==> config.mk <==
export PLATFORM = ihp-sg13g2
export DESIGN_NAME = mod_counter_sequencer
export DESIGN_NICKNAME = d
export VERILOG_FILES = /design/src/rtl/mod_counter_sequencer.sv
export SDC_FILE = /design/constraint.sdc
export NUM_CORES = 1
export LEC_CHECK = 0
export ABC_AREA = 0
export BUFFER_PORTS_ARGS = -buffer_cell sg13g2_buf_2
export CAP_MARGIN = 20
export CORE_AREA = 18 18 81 84
export CTS_CLUSTER_DIAMETER = 40
export CTS_CLUSTER_SIZE = 8
export DETAILED_ROUTE_END_ITERATION = 10
export DIE_AREA = 0 0 99 102
export PLACE_DENSITY = 0.71
export SYNTH_ARGS = -nofsm -noshare
export SYNTH_HDL_FRONTEND = slang
export SYNTH_SLANG_ARGS = --single-unit
==> constraint.sdc <==
create_clock -name clock -period 0.99 [get_ports clock]
set_input_delay 0.099 -clock clock [delete_from_list [all_inputs] [get_ports clock]]
set_output_delay 0.099 -clock clock [all_outputs]
set_load 0.02 [all_outputs]
==> src/rtl/mod_counter_sequencer.sv <==
// Sequences a loadable modulo-MOD up counter through a commanded run of num_wraps wrap-arounds.
// Registered outputs only; start is validated in IDLE and rejected commands pulse cmd_err.
module mod_counter_sequencer #(
   parameter int MOD = 12,
   parameter int CW  = 4,
   parameter int WW  = 4
) (
   input  logic          clock,
   input  logic          reset,
   input  logic          start,
   input  logic [CW-1:0] start_val,
   input  logic [WW-1:0] num_wraps,
   input  logic          pause,
   input  logic          abort,
   output logic          busy,
   output logic          done,
   output logic          cmd_err,
   output logic [CW-1:0] count,
   output logic [WW-1:0] wraps_left
);

   localparam int            MAX_I   = MOD - 1;
   localparam logic [CW:0]   MOD_EXT = MOD[CW:0];
   localparam logic [CW-1:0] MAX_CNT = MAX_I[CW-1:0];

   typedef enum logic [1:0] {
      S_IDLE = 2'd0,
      S_LOAD = 2'd1,
      S_RUN  = 2'd2,
      S_DONE = 2'd3
   } state_t;

   state_t        state_q, state_d;
   logic [CW-1:0] count_q, count_d;
   logic [WW-1:0] wraps_q, wraps_d;
   logic [CW-1:0] sv_q, sv_d;
   logic [WW-1:0] nw_q, nw_d;
   logic          cmd_err_q, cmd_err_d;
   logic          cmd_bad;
   logic          last_wrap;

   assign cmd_bad   = ({1'b0, start_val} >= MOD_EXT) || (num_wraps == '0);
   assign last_wrap = (count_q == MAX_CNT) && (wraps_q == WW'(1));

   // State register
   always_ff @(posedge clock or posedge reset) begin
      if (reset) begin
         state_q <= S_IDLE;
      end else begin
         state_q <= state_d;
      end
   end

   // Next-state logic: abort beats pause beats counting in RUN
   always_comb begin
      state_d = state_q;
      case (state_q)
         S_IDLE: if (start && !cmd_bad) state_d = S_LOAD;
         S_LOAD: state_d = abort ? S_IDLE : S_RUN;
         S_RUN: begin
            if (abort) begin
               state_d = S_IDLE;
            end else if (!pause && last_wrap) begin
               state_d = S_DONE;
            end
         end
         S_DONE: state_d = S_IDLE;
         default: state_d = S_IDLE;
      endcase
   end

   // Datapath next values
   always_comb begin
      count_d   = count_q;
      wraps_d   = wraps_q;
      sv_d      = sv_q;
      nw_d      = nw_q;
      cmd_err_d = 1'b0;
      case (state_q)
         S_IDLE: begin
            if (start) begin
               if (cmd_bad) begin
                  cmd_err_d = 1'b1;
               end else begin
                  sv_d = start_val;
                  nw_d = num_wraps;
               end
            end
         end
         S_LOAD: begin
            if (abort) begin
               count_d = '0;
               wraps_d = '0;
            end else begin
               count_d = sv_q;
               wraps_d = nw_q;
            end
         end
         S_RUN: begin
            if (abort) begin
               count_d = '0;
               wraps_d = '0;
            end else if (!pause) begin
               if (count_q == MAX_CNT) begin
                  count_d = '0;
                  // Guarded so wraps_left can never underflow
                  if (wraps_q != '0) wraps_d = wraps_q - WW'(1);
               end else begin
                  count_d = count_q + CW'(1);
               end
            end
         end
         S_DONE: begin
            count_d = '0;
            wraps_d = '0;
         end
         default: begin
            count_d = '0;
            wraps_d = '0;
         end
      endcase
   end

   always_ff @(posedge clock or posedge reset) begin
      if (reset) begin
         count_q   <= '0;
         wraps_q   <= '0;
         sv_q      <= '0;
         nw_q      <= '0;
         cmd_err_q <= 1'b0;
      end else begin
         count_q   <= count_d;
         wraps_q   <= wraps_d;
         sv_q      <= sv_d;
         nw_q      <= nw_d;
         cmd_err_q <= cmd_err_d;
      end
   end

   // Output decode
   always_comb begin
      busy       = (state_q == S_LOAD) || (state_q == S_RUN);
      done       = (state_q == S_DONE);
      cmd_err    = cmd_err_q;
      count      = count_q;
      wraps_left = wraps_q;
   end

endmodule

==> impl_metrics.csv <==
group,metric,value,unit
run_status,status,"finished clean",
route,route.detailed.drc,0,
route,vias,899,
timing,grt_setup_unrepaired,"yes",
route,wl_per_cell,24.19,um
grt,antenna_found_initial,0,
critical_path,timing.rr.start,"count[0]$_DFFE_PP0P_",
floorplanning,fp.coreArea,4010,um^2
timing,relSlewSlack,0.8926,
layout,postLayoutCellArea,2159,um^2
floorplanning,initial_core_util,0.4276,
timing,fin_crit,0.9836,ns
grt,grt_max_degree,9,
critical_path,r2r-end,"wraps_left[0]$_DFFE_PP0P_",
yosys,synthesis.area,1715,um^2
floorplanning,die_h,102,um
timing,worstMarginPinSlew,0.2692,ns
layout,antenna_cells,0,
pwr,p_leak,125.3,nW
route,first_pass_iters,4,
timing,setup_violations,0,
critical_path,critPathLaunch,"count[0]$_DFFE_PP0P_",
cts,cts_max_level,2,
job,cap_violations,0,
floorplanning,dieArea,10100,um^2
route,drt_wl_total,3483,um
hold_path,hold_end,"sv_q[1]$_DFFE_PP0P_",
placement,place_area,2010,um^2
grt,grt_pass1_vias,876,
yosys,syn_inst,94,
route,ant_nets,0,
yosys,synth.area.top_cells,"dfrbpq_1 (54%), mux2_1 (8.5%), o21ai_1 (5.8%), a21oi_1 (4.8%), nor3_1 (3.7%)",
yosys,syn_avg_cell_area,18.24,um^2
cts,numCtsBuffers,5,
hold_path,hold_class,"in -> reg",
yosys,seq_area_frac_synth,0.5429,
placement,place_congestion,0.5085,
layout,num-nets-final,158,
cts,cts.sinks,19,
floorplanning,n_tap_cell,0,
cts,clkSlewWorstSetupHoldPaths,0.06,ns
critical_path,worstPathArrival,1.04,ns
critical_path,worst-path-max-fanout,7,
timing,skew,0.01129,ns
layout,finalNonFillerCells,144,
floorplanning,num_io_pins,24,
hold_path,min_from,"start_val[1]",
layout,area.growth.synth_to_final,25.93,%
pwr,design_power_total,2.504,mW
critical_path,rr_worst_depth,6,
critical_path,end_kind,"register",
timing,fmax,1017,MHz
critical_path,r2r_setup_slack,0.006,ns
cts,cts_hold_buf,0,
yosys,syn_nets,107,
grt,grt_usage,0.04975,
placement,port_buffers,23,
floorplanning,dieWidth,99,um
floorplanning,rows,17,
layout,drive_gt1_frac,0.2986,
yosys,synth_top_area_frac,0.5429,
timing,finalSetupTns,0,ns
critical_path,critPathSlowestCell,"dfrbpq_2",
critical_path,start_kind,"register",
critical_path,slowest_delay,0.21,ns
hold_path,holdPathStages,2,
cts,cts_tree,"built",
yosys,yosys_warnings,1,
timing,drv_fanout,0,
critical_path,path_class,"reg -> reg",
timing,finalCritPeriodShare,0.9935,
grt,grt_overflow,0,
cts,cts.path.max_buffers,2,
placement,dpl.hpwl,2765,um
yosys,yosysUniqueCellTypes,23,
critical_path,critPathRequiredTime,1.05,ns
route,vias_per_cell,6.243,
timing,hold_violations,0,
critical_path,worstPathCellList,"nand2_2 -> nor4_2 -> o21ai_1 -> buf_2 -> a221oi_1 -> a21oi_1",
yosys,ys_seq_elements,19,
pwr,ir_drop,7298,uV
grt,grt_pass1_wl,5421,um
timing,finalMaxSlewViolations,0,
cts,insertion_delay,0.19,ns
yosys,yosysTopAreaCell,"dfrbpq_1",
layout,finish.utilization,0.5385,
cts,cts_root_buf,"buf_2",
pwr,power.density,1160,nW/um^2
placement,dpl.cell_count,129,
route,drt_iter0_markers,76,
## logic make-up (layout without fill, tap and decap cells)
family | count (synthesis) | after routing | synth area share
simple gates | 29 | 29 | 0.1566
compound gates | 28 | 28 | 0.1629
flops | 19 | 19 | 0.5429
buf+inv | 9 | 59 | 0.04445
mux | 8 | 8 | 0.08466
xor+xnor | 1 | 1 | 0.008466
## power breakdown
group	switching (mW)	internal (mW)	total, mW
Combinational	0.424	0.337	0.761
Sequential	0.114	1.37	1.48
Clock	0.157	0.103	0.261
## repair_timing
item | CTS | global route
pin swaps | 0 | 5
cloned | 0 | 0
setup buffers | 0 | 9
gates resized for setup | 5 | 3
endpoints found under the setup margin | 3 | 8
## synthesized netlist by cell type
cell type,n
dfrbpq_1,19
and2_1,3
nor3_1,7
nor4_1,3
nand2b_1,2
nand2_1,3
buf_8,1
nor2b_1,1
o21ai_1,11
xor2_1,1
nand2b_2,1
mux2_1,8
a22oi_1,4
a221oi_1,2
nand3_1,1
or2_1,1
nor2_2,1
a21oi_1,9
a21o_1,2
inv_1,7
nor3_2,1
nor2_1,5
buf_4,1
## layout make-up
class,count,area [um^2]
Fill cell,235,1851
Sequential cell,19,938.0
Multi-Input combinational cell,66,733.0
Timing Repair Buffer,46,399.2
Clock buffer,5,45.36
Inverter,7,38.10
Clock inverter,1,5.443
## how the worst max path moves through the flow
stage	to	slack [ns]	cells after the start
floorplan	wraps_left[1]$_DFFE_PP0P_	0.02	5
global placement	wraps_left[1]$_DFFE_PP0P_	0.08	6
detailed placement	wraps_left[0]$_DFFE_PP0P_	-0.02	6
CTS	wraps_left[0]$_DFFE_PP0P_	0.02	6
global route	wraps_left[0]$_DFFE_PP0P_	-0.05	6
finish	wraps_left[0]$_DFFE_PP0P_	0.006	6
## cells in the final DEF, fill, tap and decap left out
cell type	instances
buf_8	1
nor2_2	1
buf_2	32
o21ai_1	11
nand2_2	1
nor3_2	1
dfrbpq_1	15
buf_1	18
dfrbpq_2	4
or2_1	1
inv_1	8
a22oi_1	4
xor2_1	1
mux2_1	8
nor3_1	7
nor4_1	1
nand2_1	2
a221oi_1	2
nand2b_2	1
nor4_2	2
nand3_1	1
a21oi_1	9
and2_1	3
a21o_1	2
nand2b_1	2
nor2b_1	1
nor2_1	5
## per-layer routing
layer / GRT usage / wire, um
Metal2: 0.1236 / 1736
Metal3: 0.07692 / 1513
Metal4: 0.003291 / 233
Metal5: 0 / 0
## flip-flops by register name, indices dropped and copies added, names as in the netlist
| signal | flops |
|---|---|
| count | 4 |
| nw_q | 4 |
| sv_q | 4 |
| wraps_left | 4 |
| state_q | 2 |
| cmd_err | 1 |
## stage by stage
| stage | setup slack [ns] | hold slack [ns] |
|---|---|---|
| finish | 0.006425 | 0.09547 |
| global route | -0.05132 | 0.08139 |
| CTS | 0.01562 | 0.09322 |
| detailed placement | -0.02302 | 0.2915 |
| global placement | 0.07825 | 0.2905 |
| floorplan | 0.02097 | 0.2193 |
## critical path, delay by kind of cell, from the launching register on
family,cells,cell delay (ns)
flip-flops,1,0.21
buffers and inverters,1,0.12
AND/OR/NAND/NOR,2,0.24
AO/OA/AOI/OAI,3,0.29
Power figures use the tool's default switching activity.
